The PDK used here is IHP SG13G2 with a modified .lib file: the timing, capacitance and power values were changed, while the .lef, .gds and wire RC files are unchanged. All results below are for the modified .lib, and differ from what the original PDK gives.

## config.mk

```make
export PLATFORM = ihp-sg13g2
export DESIGN_NAME = fetch_ctrl
export DESIGN_NICKNAME = d
export VERILOG_FILES = /design/src/rtl/fetch_pkg.sv /design/src/rtl/fetch_pc.sv /design/src/rtl/fetch_ctrl.sv
export SDC_FILE = /design/constraint.sdc
export NUM_CORES = 1
export LEC_CHECK = 0
export BUFFER_PORTS_ARGS = -buffer_cell sg13g2_buf_2
export CAP_MARGIN = 20
export CELL_PAD_IN_SITES_DETAIL_PLACEMENT = 0
export CELL_PAD_IN_SITES_GLOBAL_PLACEMENT = 1
export CORE_UTILIZATION = 40
export DETAILED_ROUTE_END_ITERATION = 16
export HOLD_SLACK_MARGIN = 0.1
export LIB_FILES = /design/modified/sg13g2_stdcell_typ_1p20V_25C.lib
export PLACE_DENSITY_LB_ADDON = 0.15
export RECOVER_POWER = 100
export SETUP_SLACK_MARGIN = 0.1
export SYNTH_ARGS = -nofsm -noshare
export SYNTH_HDL_FRONTEND = slang
export SYNTH_SLANG_ARGS = --single-unit
```

## constraint.sdc

```tcl
create_clock -name clk -period 1.07 [get_ports clk]
set_input_delay 0.214 -clock clk [delete_from_list [all_inputs] [get_ports clk]]
set_output_delay 0.214 -clock clk [all_outputs]
set_load 0.01 [all_outputs]
```

## src/rtl/fetch_pkg.sv

```systemverilog
// Shared types and constants for the fetch/sequencing stage of the 4-bit core.
package fetch_pkg;

    localparam int ADDR_W = 12;
    localparam int OPC_W  = 4;

    localparam logic PHASE_FETCH = 1'b0;
    localparam logic PHASE_EXEC  = 1'b1;

    typedef enum logic {
        ST_FETCH = PHASE_FETCH,
        ST_EXEC  = PHASE_EXEC
    } phase_e;

    typedef struct packed {
        logic [OPC_W-1:0] opcode;
        logic             c;
        logic             z;
        logic             phase;
    } dec_addr_t;

    function automatic dec_addr_t pack_decode(
        input logic [OPC_W-1:0] opcode,
        input logic             c,
        input logic             z,
        input logic             phase
    );
        dec_addr_t d;
        d.opcode = opcode;
        d.c      = c;
        d.z      = z;
        d.phase  = phase;
        return d;
    endfunction

endpackage

```

## src/rtl/fetch_pc.sv

```systemverilog
// Program counter register: asynchronous reset, enable, load-over-increment priority.
module fetch_pc #(
    parameter int              ADDR_W   = 12,
    parameter logic [ADDR_W-1:0] RESET_PC = 12'h000
) (
    input  logic              clk,
    input  logic              reset,
    input  logic              i_en,
    input  logic              i_load,
    input  logic              i_inc,
    input  logic [ADDR_W-1:0] i_target,
    output logic [ADDR_W-1:0] o_pc
);

    logic [ADDR_W-1:0] r_pc;
    logic [ADDR_W-1:0] w_pc_nxt;

    // Next-PC selection; increment wraps naturally at the top of the address space.
    always_comb begin
        w_pc_nxt = r_pc;
        if (!i_en) begin
            w_pc_nxt = r_pc;
        end else if (i_load) begin
            w_pc_nxt = i_target;
        end else if (i_inc) begin
            w_pc_nxt = r_pc + {{(ADDR_W-1){1'b0}}, 1'b1};
        end else begin
            w_pc_nxt = r_pc;
        end
    end

    // PC state register.
    always_ff @(posedge clk or posedge reset) begin
        if (reset) begin
            r_pc <= RESET_PC;
        end else begin
            r_pc <= w_pc_nxt;
        end
    end

    assign o_pc = r_pc;

endmodule

```

## src/rtl/fetch_ctrl.sv

```systemverilog
// Instruction fetch/sequencing stage: PC, phase bit, IR and C/Z flags.
// Optional stall input is enabled by defining FETCH_STALL_EN.
module fetch_ctrl #(
    parameter int                ADDR_W   = 12,
    parameter logic [ADDR_W-1:0] RESET_PC = 12'h000
) (
    input  logic              clk,
    input  logic              reset,
    input  logic [7:0]        rom_data,
    output logic [ADDR_W-1:0] rom_addr,
    input  logic              pc_inc,
    input  logic              pc_load,
    input  logic              flags_we,
    input  logic              alu_c,
    input  logic              alu_z,
    output logic [6:0]        decode_addr,
    output logic [3:0]        operand,
    output logic              phase
`ifdef FETCH_STALL_EN
    ,
    input  logic              hold
`endif
);

    import fetch_pkg::*;

    phase_e            r_phase;
    phase_e            w_phase_nxt;
    logic [7:0]        r_ir;
    logic [7:0]        w_ir_nxt;
    logic              r_c_flag;
    logic              r_z_flag;
    logic              w_c_nxt;
    logic              w_z_nxt;
    logic              w_en;
    logic [ADDR_W-1:0] w_target;
    logic [ADDR_W-1:0] w_pc;
    dec_addr_t         w_dec;

`ifdef FETCH_STALL_EN
    assign w_en = ~hold;
`else
    assign w_en = 1'b1;
`endif

    // In EXEC, rom_data is the second instruction byte (low 8 bits of the target).
    assign w_target = ADDR_W'({r_ir[3:0], rom_data});

    fetch_pc #(
        .ADDR_W   (ADDR_W),
        .RESET_PC (RESET_PC)
    ) u_pc (
        .clk      (clk),
        .reset    (reset),
        .i_en     (w_en),
        .i_load   (pc_load),
        .i_inc    (pc_inc),
        .i_target (w_target),
        .o_pc     (w_pc)
    );

    // Phase machine next-state, IR capture and flag capture.
    always_comb begin
        w_phase_nxt = r_phase;
        w_ir_nxt    = r_ir;
        w_c_nxt     = r_c_flag;
        w_z_nxt     = r_z_flag;
        if (w_en) begin
            case (r_phase)
                ST_FETCH: begin
                    w_ir_nxt    = rom_data;
                    w_phase_nxt = ST_EXEC;
                end
                ST_EXEC: begin
                    w_phase_nxt = ST_FETCH;
                    if (flags_we) begin
                        w_c_nxt = alu_c;
                        w_z_nxt = alu_z;
                    end else begin
                        w_c_nxt = r_c_flag;
                        w_z_nxt = r_z_flag;
                    end
                end
                default: begin
                    w_phase_nxt = ST_FETCH;
                end
            endcase
        end else begin
            w_phase_nxt = r_phase;
        end
    end

    // Phase, IR and flag state registers.
    always_ff @(posedge clk or posedge reset) begin
        if (reset) begin
            r_phase  <= ST_FETCH;
            r_ir     <= 8'h00;
            r_c_flag <= 1'b0;
            r_z_flag <= 1'b0;
        end else begin
            r_phase  <= w_phase_nxt;
            r_ir     <= w_ir_nxt;
            r_c_flag <= w_c_nxt;
            r_z_flag <= w_z_nxt;
        end
    end

    assign w_dec       = pack_decode(r_ir[7:4], r_c_flag, r_z_flag, r_phase);
    assign decode_addr = w_dec;
    assign operand     = r_ir[3:0];
    assign phase       = r_phase;
    assign rom_addr    = w_pc;

endmodule

```

## ihp-sg13g2_excerpts/config.mk

```make
# Some lines of ihp-sg13g2/config.mk
# The design's config.mk overrides what is set with ?=.
export DONT_USE_CELLS += \
sg13g2_lgcp_1 \
sg13g2_sighold \
sg13g2_slgcp_1 \
sg13g2_dfrbp_2
export CORE_MARGIN ?= 17.5
export PLACE_DENSITY ?= 0.65
export MIN_ROUTING_LAYER    ?= Metal2
export MAX_ROUTING_LAYER    ?= Metal5
```

## ihp-sg13g2_excerpts/tech.lef

```lef
# Some lines of ihp-sg13g2/lef/sg13g2_tech.lef
LAYER Metal2
  TYPE ROUTING ;
  DIRECTION VERTICAL ;
  PITCH 0.48 ;
  WIDTH 0.20 ;
END Metal2
LAYER Metal3
  TYPE ROUTING ;
  DIRECTION HORIZONTAL ;
  PITCH 0.42 ;
  WIDTH 0.20 ;
END Metal3
LAYER Metal4
  TYPE ROUTING ;
  DIRECTION VERTICAL ;
  PITCH 0.48 ;
  WIDTH 0.20 ;
END Metal4
LAYER Metal5
  TYPE ROUTING ;
  DIRECTION HORIZONTAL ;
  PITCH 0.42 ;
  WIDTH 0.20 ;
END Metal5
# Some lines of ihp-sg13g2/lef/sg13g2_stdcell.lef
SITE CoreSite
  CLASS CORE ;
  SIZE 0.48 BY 3.78 ;
END CoreSite
```

## ihp-sg13g2_excerpts/setRC.tcl

```tcl
# Some lines of ihp-sg13g2/setRC.tcl
# Resistance in kohm and capacitance in pF, per um of wire. Final timing uses extracted values instead.
set_layer_rc -layer Metal2 -resistance 2.53519E-03 -capacitance 1.69121E-04
set_layer_rc -layer Metal3 -resistance 1.54329E-03 -capacitance 1.82832E-04
set_layer_rc -layer Metal4 -resistance 6.31424E-04 -capacitance 1.66454E-04
set_layer_rc -layer Metal5 -resistance 6.84051E-04 -capacitance 8.57431E-05
set_wire_rc -signal -resistance 2.07259E-03 -capacitance 1.73072E-04
set_wire_rc -clock -resistance 2.48603E-03 -capacitance 1.44812E-04
```

## ihp-sg13g2_excerpts/modified/cells.lib

```liberty
/* modified .lib (not the original values) */
/* Excerpt of the modified library that the flow read. Cells: for some kinds of gate, the type with
   the most instances after synthesis (run 1). It also covers part of the worst setup path after
   synthesis (run 1). Delay tables are given for some arcs of that path, cut to the rows and columns
   near its slews and loads. Where several tables fit an arc's edges, the slowest sets its delay;
   tables that set no delay on this path are left out. Further tables are examples, with their first
   few index points only. Everything else is left out. */
/* /design/modified/sg13g2_stdcell_typ_1p20V_25C.lib (modified) */
library (sg13g2_stdcell_typ_1p20V_25C) {
  delay_model : table_lookup;
  capacitive_load_unit (1,pf);
  leakage_power_unit : "1pW";
  time_unit : "1ns";
  voltage_unit : "1V";
  nom_voltage : 1.2;
  power_lut_template (POWER_7x7ds1) {
    variable_1 : input_transition_time;
    variable_2 : total_output_net_capacitance;
  }
  lu_table_template (TIMING_DELAY_7x7ds1) {
    variable_1 : input_net_transition;
    variable_2 : total_output_net_capacitance;
  }
  power_lut_template (passive_POWER_7x1ds1) {
    variable_1 : input_transition_time;
  }
  cell (sg13g2_buf_1) {
    area : 7.2576;
    cell_leakage_power : 102.595;
    pin (X) {
      direction : "output";
      function : "A";
      max_capacitance : 0.3;
      timing () {
        related_pin : "A";
        timing_sense : positive_unate;
        timing_type : combinational;
        cell_rise (TIMING_DELAY_7x7ds1) {
          index_1 ("0.0186, 0.0966");
          index_2 ("0.001, 0.0234, 0.039");
          values ( \
            "0.05318, 0.123387, 0.170013", \
            "0.0887825, 0.159674, 0.206376" \
          );
        }
      }
    }
    pin (A) {
      direction : "input";
      capacitance : 0.00305558;
    }
  }
  cell (sg13g2_dfrbpq_1) {
    area : 48.9888;
    cell_leakage_power : 617.724;
    pin (Q) {
      direction : "output";
      function : "IQ";
      max_capacitance : 0.3;
      timing () {
        related_pin : "CLK";
        timing_sense : non_unate;
        timing_type : rising_edge;
        cell_rise (TIMING_DELAY_7x7ds1) {
          index_1 ("0.0186, 0.0966");
          index_2 ("0.0234, 0.039");
          values ( \
            "0.170598, 0.203951", \
            "0.199971, 0.233413" \
          );
        }
      }
    }
    pin (CLK) {
      direction : "input";
      capacitance : 0.00307434;
      internal_power () {
        rise_power (passive_POWER_7x1ds1) {
          index_1 ("0.0186, 0.0966, 0.174");
          values ( \
            "0.0131457, 0.012686, 0.0127174" \
          );
        }
      }
    }
    pin (D) {
      direction : "input";
      capacitance : 0.00157578;
    }
    pin (RESET_B) {
      direction : "input";
      capacitance : 0.00564619;
    }
    ff (IQ,IQN) {
      clear : "RESET_B'";
      clocked_on : "CLK";
      next_state : "D";
    }
  }
  cell (sg13g2_inv_1) {
    area : 5.4432;
    cell_leakage_power : 56.0728;
    pin (Y) {
      direction : "output";
      function : "!(A)";
      max_capacitance : 0.3;
      timing () {
        related_pin : "A";
        timing_sense : negative_unate;
        timing_type : combinational;
        cell_rise (TIMING_DELAY_7x7ds1) {
          index_1 ("0.0186, 0.0966");
          index_2 ("0.001, 0.0234, 0.039");
          values ( \
            "0.0230325, 0.0950845, 0.143513", \
            "0.0446134, 0.142664, 0.193023" \
          );
        }
      }
    }
    pin (A) {
      direction : "input";
      capacitance : 0.00410045;
    }
  }
  cell (sg13g2_mux2_1) {
    area : 18.144;
    cell_leakage_power : 396.606;
    pin (X) {
      direction : "output";
      function : "(!S*A0)+(S*A1)";
      max_capacitance : 0.3;
      timing () {
        related_pin : "A0";
        timing_sense : positive_unate;
        timing_type : combinational;
        cell_rise (TIMING_DELAY_7x7ds1) {
          index_1 ("0.0186, 0.0966");
          index_2 ("0.001, 0.0234");
          values ( \
            "0.080873, 0.153164", \
            "0.117227, 0.189858" \
          );
        }
      }
      internal_power () {
        related_pin : "S";
        rise_power (POWER_7x7ds1) {
          index_1 ("0.0186, 0.0966, 0.174");
          index_2 ("0.001, 0.0234");
          values ( \
            "0.0119813, 0.0124837", \
            "0.0118608, 0.0123377", \
            "0.0118196, 0.012203" \
          );
        }
      }
    }
    pin (A0) {
      direction : "input";
      capacitance : 0.00269713;
    }
    pin (A1) {
      direction : "input";
      capacitance : 0.00279807;
    }
    pin (S) {
      direction : "input";
      capacitance : 0.0048988;
    }
  }
  cell (sg13g2_nand2_1) {
    area : 7.2576;
    cell_leakage_power : 76.3709;
    pin (Y) {
      direction : "output";
      function : "!(A*B)";
      max_capacitance : 0.3;
      internal_power () {
        related_pin : "B";
        rise_power (POWER_7x7ds1) {
          index_1 ("0.0186, 0.0966");
          index_2 ("0.001, 0.0234, 0.039");
          values ( \
            "0.00163043, 0.00175375, 0.00173312", \
            "0.00150292, 0.00163996, 0.00164431" \
          );
        }
      }
    }
    pin (A) {
      direction : "input";
      capacitance : 0.00398258;
    }
    pin (B) {
      direction : "input";
      capacitance : 0.00410981;
    }
  }
  cell (sg13g2_nand4_1) {
    area : 10.8864;
    pin (Y) {
      direction : "output";
      function : "!(A*B*C*D)";
      max_capacitance : 0.3;
      timing () {
        related_pin : "C";
        timing_sense : negative_unate;
        timing_type : combinational;
        cell_fall (TIMING_DELAY_7x7ds1) {
          index_1 ("0.0186, 0.0966");
          index_2 ("0.001, 0.0234");
          values ( \
            "0.0831492, 0.26997", \
            "0.110082, 0.301457" \
          );
        }
      }
    }
    pin (A) {
      direction : "input";
      capacitance : 0.00396202;
    }
    pin (B) {
      direction : "input";
      capacitance : 0.00415427;
    }
    pin (C) {
      direction : "input";
      capacitance : 0.00418012;
    }
    pin (D) {
      direction : "input";
      capacitance : 0.00413909;
    }
  }
  cell (sg13g2_nor3_1) {
    area : 9.072;
    cell_leakage_power : 113.15;
    pin (Y) {
      direction : "output";
      function : "!(A+B+C)";
      max_capacitance : 0.3;
    }
    pin (A) {
      direction : "input";
      capacitance : 0.00301098;
    }
    pin (B) {
      direction : "input";
      capacitance : 0.00302226;
    }
    pin (C) {
      direction : "input";
      capacitance : 0.00289876;
    }
  }
  cell (sg13g2_nor4_2) {
    area : 21.7728;
    pin (Y) {
      direction : "output";
      function : "!(A+B+C+D)";
      max_capacitance : 0.6;
      timing () {
        related_pin : "A";
        timing_sense : negative_unate;
        timing_type : combinational;
        cell_rise (TIMING_DELAY_7x7ds1) {
          index_1 ("0.174, 0.3294");
          index_2 ("0.001, 0.0468, 0.078");
          values ( \
            "0.122651, 0.345323, 0.493525", \
            "0.14075, 0.372779, 0.521466" \
          );
        }
      }
    }
    pin (A) {
      direction : "input";
      capacitance : 0.00575888;
    }
    pin (B) {
      direction : "input";
      capacitance : 0.00571716;
    }
    pin (C) {
      direction : "input";
      capacitance : 0.00567206;
    }
    pin (D) {
      direction : "input";
      capacitance : 0.00553397;
    }
  }
  cell (sg13g2_o21ai_1) {
    area : 9.072;
    cell_leakage_power : 124.107;
    pin (Y) {
      direction : "output";
      function : "!((A1+A2)*B1)";
      max_capacitance : 0.3;
      timing () {
        related_pin : "A1";
        timing_sense : negative_unate;
        timing_type : combinational;
        cell_rise (TIMING_DELAY_7x7ds1) {
          index_1 ("0.0186, 0.0966, 0.174");
          index_2 ("0.001, 0.0234");
          values ( \
            "0.0568153, 0.190083", \
            "0.0810461, 0.217627", \
            "0.0968014, 0.2412" \
          );
        }
      }
    }
    pin (A1) {
      direction : "input";
      capacitance : 0.00418072;
    }
    pin (A2) {
      direction : "input";
      capacitance : 0.00414234;
    }
    pin (B1) {
      direction : "input";
      capacitance : 0.00397994;
    }
  }
  cell (sg13g2_xnor2_1) {
    area : 14.5152;
    cell_leakage_power : 305.784;
    pin (Y) {
      direction : "output";
      function : "!(A^B)";
      max_capacitance : 0.3;
    }
    pin (A) {
      direction : "input";
      capacitance : 0.0059591;
    }
    pin (B) {
      direction : "input";
      capacitance : 0.00539361;
    }
  }
  cell (sg13g2_xor2_1) {
    area : 14.5152;
    pin (X) {
      direction : "output";
      function : "(A^B)";
      max_capacitance : 0.3;
      timing () {
        related_pin : "B";
        timing_sense : positive_unate;
        timing_type : combinational;
        when : "!A";
        cell_rise (TIMING_DELAY_7x7ds1) {
          index_1 ("0.0966, 0.174");
          index_2 ("0.001, 0.0234, 0.039");
          values ( \
            "0.121041, 0.269993, 0.372163", \
            "0.145314, 0.294353, 0.39651" \
          );
        }
      }
    }
    pin (A) {
      direction : "input";
      capacitance : 0.00608999;
    }
    pin (B) {
      direction : "input";
      capacitance : 0.00544375;
    }
  }
}
```

# results with the modified .lib
# Use of the excerpt's cells after synthesis (run 1)
[synth_cells_by_type]
columns = ["lib_cell", "n", "area_um2"]
rows = [
  ["dfrbpq_1", 23, 1126.7],
  ["nand2_1", 17, 123.4],
  ["mux2_1", 11, 199.6],
  ["o21ai_1", 11, 99.8],
  ["xnor2_1", 8, 116.1],
  ["buf_1", 6, 43.5],
  ["nor3_1", 5, 45.4],
  ["xor2_1", 4, 58.1],
  ["inv_1", 4, 21.8],
  ["nand4_1", 3, 32.7],
  ["nor4_2", 1, 21.8],
  ["other types (2)", 4, 32.7],
  ["all cells", 97, 1921.4],
]

# Cell delays on the worst setup path before layout (run 1)
# OpenSTA, ideal clock, no wires.
[synth_path_start]
path_kind = "reg2reg"
launch_clock_arrival_ns = 0.0000
[synth_path_arcs]
columns = ["lib_cell", "pins", "edges", "input_slew_ns", "output_load_pF", "cell_delay_ns"]
rows = [
  ["dfrbpq_1", "CLK->Q", "rise->rise", 0.0000, 0.0285, 0.1746],
  ["nand4_1", "C->Y", "rise->fall", 0.0952, 0.0180, 0.2550],
  ["nor4_2", "A->Y", "fall->rise", 0.2428, 0.0055, 0.1531],
  ["xor2_1", "B->X", "rise->rise", 0.0995, 0.0027, 0.1335],
  ["mux2_1", "A0->X", "rise->rise", 0.0611, 0.0016, 0.1025],
]
[synth_path_end]
arrival_time_ns = 0.8188
required_ns = 0.9786
path_slack_ns = 0.1599

# results with the modified .lib
==> metrics.txt, run 1 <==
Post-Syn Nets=112; final hold vios=0; most frequent cells in the layout=30 x buf_1, 24 x buf_2, 21 x dfrbpq_1; Ports=39; global-route wire length before repair=5720 um; Max Freq=1.03 GHz; routed wl Metal3=1480 um; initial antenna violation count=0; max capacitance violation total=0; crit path launch type=register; WL per Instance=24.7 um; GPL Wtd Cong=0.511; Setup Viol. Count Final=0; commonest non-fill, non-tap cell in the layout=buf_1; DRT Metal2 WL=2090 um; clock latency at the later pin of the worst-skew pair=0.22 ns; root buffer cell=buf_2; Nets=162; DRC viols=0; Max Used Layer=Metal4; Tapcells=0; Yosys reg bits=23; total grt overflow=0; outcome=completed; worst min path class=in2reg; Worst Reg-to-Reg Cells=5; Die X=104 um; register area share after synthesis=0.586; initial core utilization=0.436; post-synthesis cell count=97; RSZ-0062 raised after global routing=true; Clock Pin Slew Worst Setup and Hold Paths=0.07 ns; Pins Over Slew Limit=0; Initial DRC Count=28; detailed-route via count=784; max incr delay on CP=0.20 ns; peak supply drop=0.00811 V; H-tree levels=2; DP HPWL=3010 um; Final period util=0.907; die area=10900 um^2; vias in the first global route=851; hold depth=3; clock buffer depth=2; critical path data arrival time=1.10 ns; Area Overhead vs Synth=21.3%; post-route ant nets=0; Post-Syn Area per Cell=19.8 um^2; PD cells=848 nW/um^2; CP max stage cell=dfrbpq_1; total wire length=3610 um; ANT cells=0; kind of critical path=reg2reg; CTS sink cnt=23; number of vias per cell=5.37; max-fanout violation count=0; synth warn=1; worst path cell trace=nand4_1 -> buf_1 -> nor4_2 -> xor2_1 -> mux2_1; worst-path maximum fanout=5; Crit. End Element=register; share of layout cells above drive strength 1=0.192; cts hold-fix bufs=0; Inserted Clock Buffers=5; GRT Overall Usage=0.0498; Leak=132 nW; Yosys cell types=13; TNS Setup=0 ns; CTS tree=done; count of input and output buffers=38; DR WL Metal4=41 um; Die Y=104 um; Tmin final=0.971 ns; drt first pass iters=4; WP data required=1.20 ns; core area=4410 um^2; largest net degree at the start of global routing=9; worst clock skew=0.00689 ns; worst-margin pin slew=0.275 ns; row cnt=17; max_slew headroom=0.890; Core Util, Final=0.529; synthesized cell area=1920 um^2
-- cells by family after synthesis --
group / Yosys count / share of synthesized area
simple gates: 30 / 0.133
xor+xnor: 12 / 0.0907
buf+inv: 10 / 0.0340
compound gates: 11 / 0.0519
mux: 11 / 0.104
flops: 23 / 0.586
-- flip-flops by register name (all words and copies together), names as in the netlist --
register,count
phase,1
r_c_flag,1
r_ir,8
r_z_flag,1
u_pc.o_pc,12
-- worst max-delay path: cells and delay by family (launching register included) --
family / cells / cell delay (ns)
simple gates: 2 / 0.29
flops: 1 / 0.20
xor+xnor: 1 / 0.16
buf+inv: 1 / 0.12
mux: 1 / 0.12
-- metal layers --
layer	vias up	global-route usage
Metal5	-	0
Metal1	442	-
Metal3	11	0.0721
Metal2	331	0.135
Metal4	0	0
-- stage by stage --
step / cell area, um^2 / setup slack [ns] / std cells / power (W) / hold WS (ns)
2_1_floorplan: 1920 / 0.160 / 97 / 0.00161 / 0.243
3_3_place_gp: 2300 / 0.0322 / 139 / 0.00172 / 0.245
3_5_place_dp: 2300 / 0.0320 / 139 / 0.00172 / 0.246
4_1_cts: 2360 / 0.106 / 145 / 0.00200 / 0.146
5_1_grt: 2330 / 0.0415 / 146 / 0.00205 / 0.126
6_report: 2330 / 0.0993 / 146 / 0.00198 / 0.153
-- path summary, 6_finish.rpt --
path,start,endpoint,slack (ns)
worst max-delay path,u_pc.o_pc[2],u_pc.o_pc[11],0.1
worst min-delay path,rom_data[3],u_pc.o_pc[3],0.15
worst max register to register,u_pc.o_pc[2],u_pc.o_pc[11],0.1
worst min register to register,r_ir[2],u_pc.o_pc[10],0.25
max in group asynchronous,reset,u_pc.o_pc[5],0.47
min in group asynchronous,reset,r_z_flag,0.26
-- cell usage after synthesis (all sizes together) --
cell,instances,area share
o21ai,11,0.052
xor2,4,0.030
inv,4,0.011
nand4,3,0.017
mux2,11,0.10
nor4,1,0.011
nor3,5,0.024
buf,6,0.023
nor2,2,0.0076
xnor2,8,0.060
nand3,2,0.0094
dfrbpq,23,0.59
nand2,17,0.064
-- power by group --
group / internal (W) / switching [W]
Clock: 0.000111 / 0.000180
Combinational: 0.000103 / 0.0000952
Sequential: 0.00144 / 0.0000485
Total: 0.00165 / 0.000323
-- area by class of cell --
class	count	area, um^2
Clock buffer	6	52.6
Fill cell	266	2080
Inverter	4	21.8
Timing Repair Buffer	49	397
Sequential cell	23	1130
Multi-Input combinational cell	64	729
-- what timing repair did --
item | CTS | global route
setup buffers | 0 | 1
gates cloned | 0 | 0
resized for setup | 1 | 8
endpoints found under the setup margin | 2 | 6
pin swaps | 0 | 4
endpoints found under the hold margin | 0 | 0
Power figures use the tool's default switching activity.
==> run 2: changes to the inputs <==
--- a/config.mk
+++ b/config.mk
@@ -14,7 +14,6 @@
 export HOLD_SLACK_MARGIN = 0.1
 export LIB_FILES = /design/modified/sg13g2_stdcell_typ_1p20V_25C.lib
 export PLACE_DENSITY_LB_ADDON = 0.15
-export RECOVER_POWER = 100
 export SETUP_SLACK_MARGIN = 0.1
 export SYNTH_ARGS = -nofsm -noshare
 export SYNTH_HDL_FRONTEND = slang
# results with the modified .lib
==> metrics.txt, run 2 (same netlist as run 1, synthesis figures left out) <==
outcome=completed; post-route ant nets=0; largest net degree at the start of global routing=9; worst-path maximum fanout=5; H-tree levels=2; Nets=162; Area Overhead vs Synth=24.0%; Placed Area=2300 um^2; worst clock skew=0.00700 ns; detailed-route via count=787; max_slew headroom=0.920; CTS sink cnt=23; Cells after DPL=139; total grt overflow=0; WL per Instance=24.8 um; core area=4410 um^2; kind of critical path=reg2reg; Leak=133 nW; CTS tree=done; DRT Metal2 WL=2120 um; clock buffer depth=2; Final Instance Area=2380 um^2; final hold vios=0; Final period util=0.874; vias in the first global route=851; root buffer cell=buf_2; GPL Wtd Cong=0.511; share of layout cells above drive strength 1=0.384; number of vias per cell=5.39; RSZ-0062 raised after global routing=true; global-route wire length before repair=5720 um; drt first pass iters=3; Crit. End Element=register; Non-Filler Instances=146; DR WL Metal4=7 um; Inserted Clock Buffers=5; Pins Over Slew Limit=0; routed wl Metal3=1500 um; Tmin final=0.935 ns; Setup Viol. Count Final=0; ANT cells=0; die area=10900 um^2; max capacitance violation total=0; TNS Setup=0 ns; max FFs per register=12; commonest non-fill, non-tap cell in the layout=buf_2; crit path launch type=register; clock latency at the later pin of the worst-skew pair=0.22 ns; Tapcells=0; cts hold-fix bufs=0; worst min path class=in2reg; PD cells=839 nW/um^2; worst-margin pin slew=0.200 ns; Max Freq=1.07 GHz; max-fanout violation count=0; GRT Overall Usage=0.0498; count of input and output buffers=38; Clock Pin Slew Worst Setup and Hold Paths=0.07 ns; most frequent cells in the layout=47 x buf_2, 17 x nand2_1, 16 x dfrbpq_1; Die X=104 um; Ports=39; row cnt=17; WP data required=1.21 ns; DRC viols=0; initial antenna violation count=0; critical path data arrival time=1.07 ns; Initial DRC Count=41; peak supply drop=0.00781 V; DP HPWL=3010 um; initial core utilization=0.436; Die Y=104 um; total wire length=3630 um
## run 2: cell types whose count changed in the layout (fill, tap and decap cells not counted)
cell,previous run,this run
buf_2,24,47
dfrbpq_2,2,7
dfrbpq_1,21,16
buf_1,30,7
## run 2: power breakdown
group          switching (W)  total [W]  internal [W]
Combinational      0.0000958   0.000210      0.000114
Clock               0.000181   0.000292      0.000111
Sequential         0.0000495    0.00150       0.00145
## run 2: cell type report
cell class / count / area (um^2)
clock buffers: 6 / 52.6
multi-input cells: 64 / 729
inverters: 4 / 21.8
fillers: 254 / 2030
flip-flops and latches: 23 / 1140
repair buffers: 49 / 439
## run 2: what timing repair did
action	in CTS	in global routing
gates resized for setup	1	8
setup buffers	0	1
pin swaps	0	4
setup endpoints to repair	2	6
endpoints found under the hold margin	0	0
cloned	0	0
## run 2: critical path, stage by stage (launching register included)
cell,delay [ns]
dfrbpq_2,0.18
nand4_1,0.17
buf_1,0.12
nor4_2,0.11
xor2_1,0.16
mux2_1,0.12
## run 2: final timing paths
kind / start / end / slack [ns] / cells past startpoint
hold / removal: rom_data[3] / u_pc.o_pc[3] / 0.15 / 3
max in group asynchronous: reset / u_pc.o_pc[4] / 0.56 / 3
setup / recovery: u_pc.o_pc[4] / u_pc.o_pc[11] / 0.14 / 5
min in group asynchronous: reset / r_z_flag / 0.27 / 2
hold reg to reg: r_ir[2] / u_pc.o_pc[10] / 0.25 / 2
setup reg to reg: u_pc.o_pc[4] / u_pc.o_pc[11] / 0.14 / 5
## run 2: metal layers
metal	share of wire	vias to the layer above	track usage
Metal3	0.41	2	0.0721
Metal5	0	-	0
Metal1	-	439	-
Metal2	0.58	346	0.135
Metal4	0.0019	0	0
## run 2: metrics by stage
step	total power [W]	hold WS [ns]	util	setup WS, ns
2_1_floorplan	0.00161	0.243	-	0.160
3_3_place_gp	0.00172	0.245	0.522	0.0322
3_5_place_dp	0.00172	0.246	0.522	0.0320
4_1_cts	0.00200	0.146	0.534	0.106
5_1_grt	0.00207	0.126	0.540	0.0756
6_report	0.00200	0.152	0.540	0.135
==> run 3: changes to the inputs <==
--- a/config.mk
+++ b/config.mk
@@ -9,7 +9,8 @@
 export CAP_MARGIN = 20
 export CELL_PAD_IN_SITES_DETAIL_PLACEMENT = 0
 export CELL_PAD_IN_SITES_GLOBAL_PLACEMENT = 1
-export CORE_UTILIZATION = 40
+export CORE_ASPECT_RATIO = 0.6
+export CORE_UTILIZATION = 26
 export DETAILED_ROUTE_END_ITERATION = 16
 export HOLD_SLACK_MARGIN = 0.1
 export LIB_FILES = /design/modified/sg13g2_stdcell_typ_1p20V_25C.lib
# results with the modified .lib
==> metrics.txt, run 3 (same netlist as run 1, synthesis figures left out) <==
initial core utilization=0.271; max-fanout violation count=0; max_slew headroom=0.905; GR peak layer=Metal2; crit path launch type=register; max incr delay on CP=0.16 ns; FILL cells=474; cell family with most CP delay=simple AND/OR/NAND/NOR gates; origin of the worst min-delay path=rom_data[7]; detailed-route via count=845; most frequent cells in the layout=41 x buf_2, 20 x dfrbpq_1, 17 x nand2_1; drt first pass iters=4; Leak=278 nW; post-route ant nets=0; RSZ-0062 raised after global routing=false; global-route wire length before repair=6390 um; count of input and output buffers=38; part of the power in registers=0.696; Pins Over Slew Limit=0; switch share=0.173; Nets=170; clock latency at the later pin of the worst-skew pair=0.22 ns; Max Freq=1.11 GHz; Tmin final=0.901 ns; clock buffer depth=2; Area Overhead vs Synth=28.0%; worst-path maximum fanout=5; crit path buf inv count=1; outcome=completed; final hold vios=0; clock share of power=0.193; worst-margin pin slew=0.238 ns; number of vias per cell=5.49; total grt overflow=0; ANT cells=0; largest net degree at the start of global routing=9; Clock Pin Slew Worst Setup and Hold Paths=0.05 ns; beginning of the critical path=u_pc.o_pc[4]; vias in the first global route=969; Ports=39; kind of critical path=reg2reg; peak supply drop=0.0177 V; total wire length=4120 um; share of layout cells above drive strength 1=0.331; Final Instance Area=2460 um^2; TNS Setup=0 ns; Final period util=0.842; Tapcells=0; Die X=146 um; critical path data arrival time=1.03 ns; worst min path class=in2reg; PD cells=869 nW/um^2; Comb pwr share=0.111; die area=14800 um^2; sw power=0.000370 W; Tot Pwr=0.00214 W; core area=7090 um^2; Placed Area=2340 um^2; Die Y=102 um; Metal3 Use GR=0.0782; Metal4 Usage GRT=0; max FFs per register=12; GPL Wtd Cong=0.475; Inserted Clock Buffers=5; CTS sink cnt=23; routing usage on Metal2=0.0822; root buffer cell=buf_4; Crit. End Element=register; worst path cell trace=nand4_1 -> buf_2 -> nor4_2 -> xor2_1 -> mux2_1; max capacitance violation total=0; DP HPWL=3270 um; CP max stage cell=dfrbpq_1; H-tree levels=2; cell internal pwr=0.00177 W; hold slack=0.162 ns; initial antenna violation count=0; Setup Viol. Count Final=0; WP data required=1.20 ns; RR Startpoint=u_pc.o_pc[4]; worst clock skew=0.00485 ns; DRC viols=0; Initial DRC Count=39; commonest non-fill, non-tap cell in the layout=buf_2; row cnt=17; CTS tree=done; GRT Overall Usage=0.0401; WL per Instance=26.7 um
==> run 3: what timing repair did <==
action / in CTS / in global routing
resized for setup: 0 / 5
setup buffers: 0 / 4
hold buffers: 0 / 0
setup endpoints to repair: 0 / 4
==> run 3: metal layers <==
layer   wire (um)  part of all wire
Metal2       1810              0.44
Metal3       2290              0.55
Metal4         19            0.0046
Metal5          0                 0
==> run 3: worst paths after layout <==
| check | to | slack (ns) | cells past startpoint |
|---|---|---|---|
| hold reg to reg | u_pc.o_pc[8] | 0.26 | 2 |
| setup / recovery | u_pc.o_pc[11] | 0.17 | 5 |
| max in group asynchronous | u_pc.o_pc[2] | 0.48 | 3 |
| setup reg to reg | u_pc.o_pc[11] | 0.17 | 5 |
| hold / removal | u_pc.o_pc[7] | 0.16 | 3 |
| min in group asynchronous | r_ir[7] | 0.37 | 2 |
==> run 3: metrics by stage <==
| step | worst slack (ns) | util | std cells |
|---|---|---|---|
| 2_1_floorplan | 0.160 | - | 97 |
| 3_3_place_gp | 0.0294 | 0.330 | 144 |
| 3_5_place_dp | 0.0169 | 0.330 | 144 |
| 4_1_cts | 0.110 | 0.341 | 150 |
| 5_1_grt | 0.102 | 0.347 | 154 |
| 6_report | 0.169 | 0.347 | 154 |
==> run 3: layout make-up <==
type | count | area [um^2] | share of cell area
inverters | 4 | 21.8 | 0.00886
clock buffers | 6 | 79.8 | 0.0325
flip-flops and latches | 23 | 1130 | 0.461
repair buffers | 57 | 495 | 0.201
multi-input cells | 64 | 729 | 0.297
==> run 3: tightest hold or removal path: stages <==
cell,delay [ns]
buf_2,0.07
nand2_1,0.04
o21ai_1,0.03
==> run 3: power by group through the flow <==
stage / Clock [W] / Combinational (W) / Sequential, W
final: 0.000413 / 0.000237 / 0.00149
after global routing: 0.000464 / 0.000263 / 0.00149
after CTS: 0.000424 / 0.000235 / 0.00148
after detailed placement: 0 / 0.000234 / 0.00150
after global placement: 0 / 0.000233 / 0.00150
after floorplan: 0 / 0.000103 / 0.00151
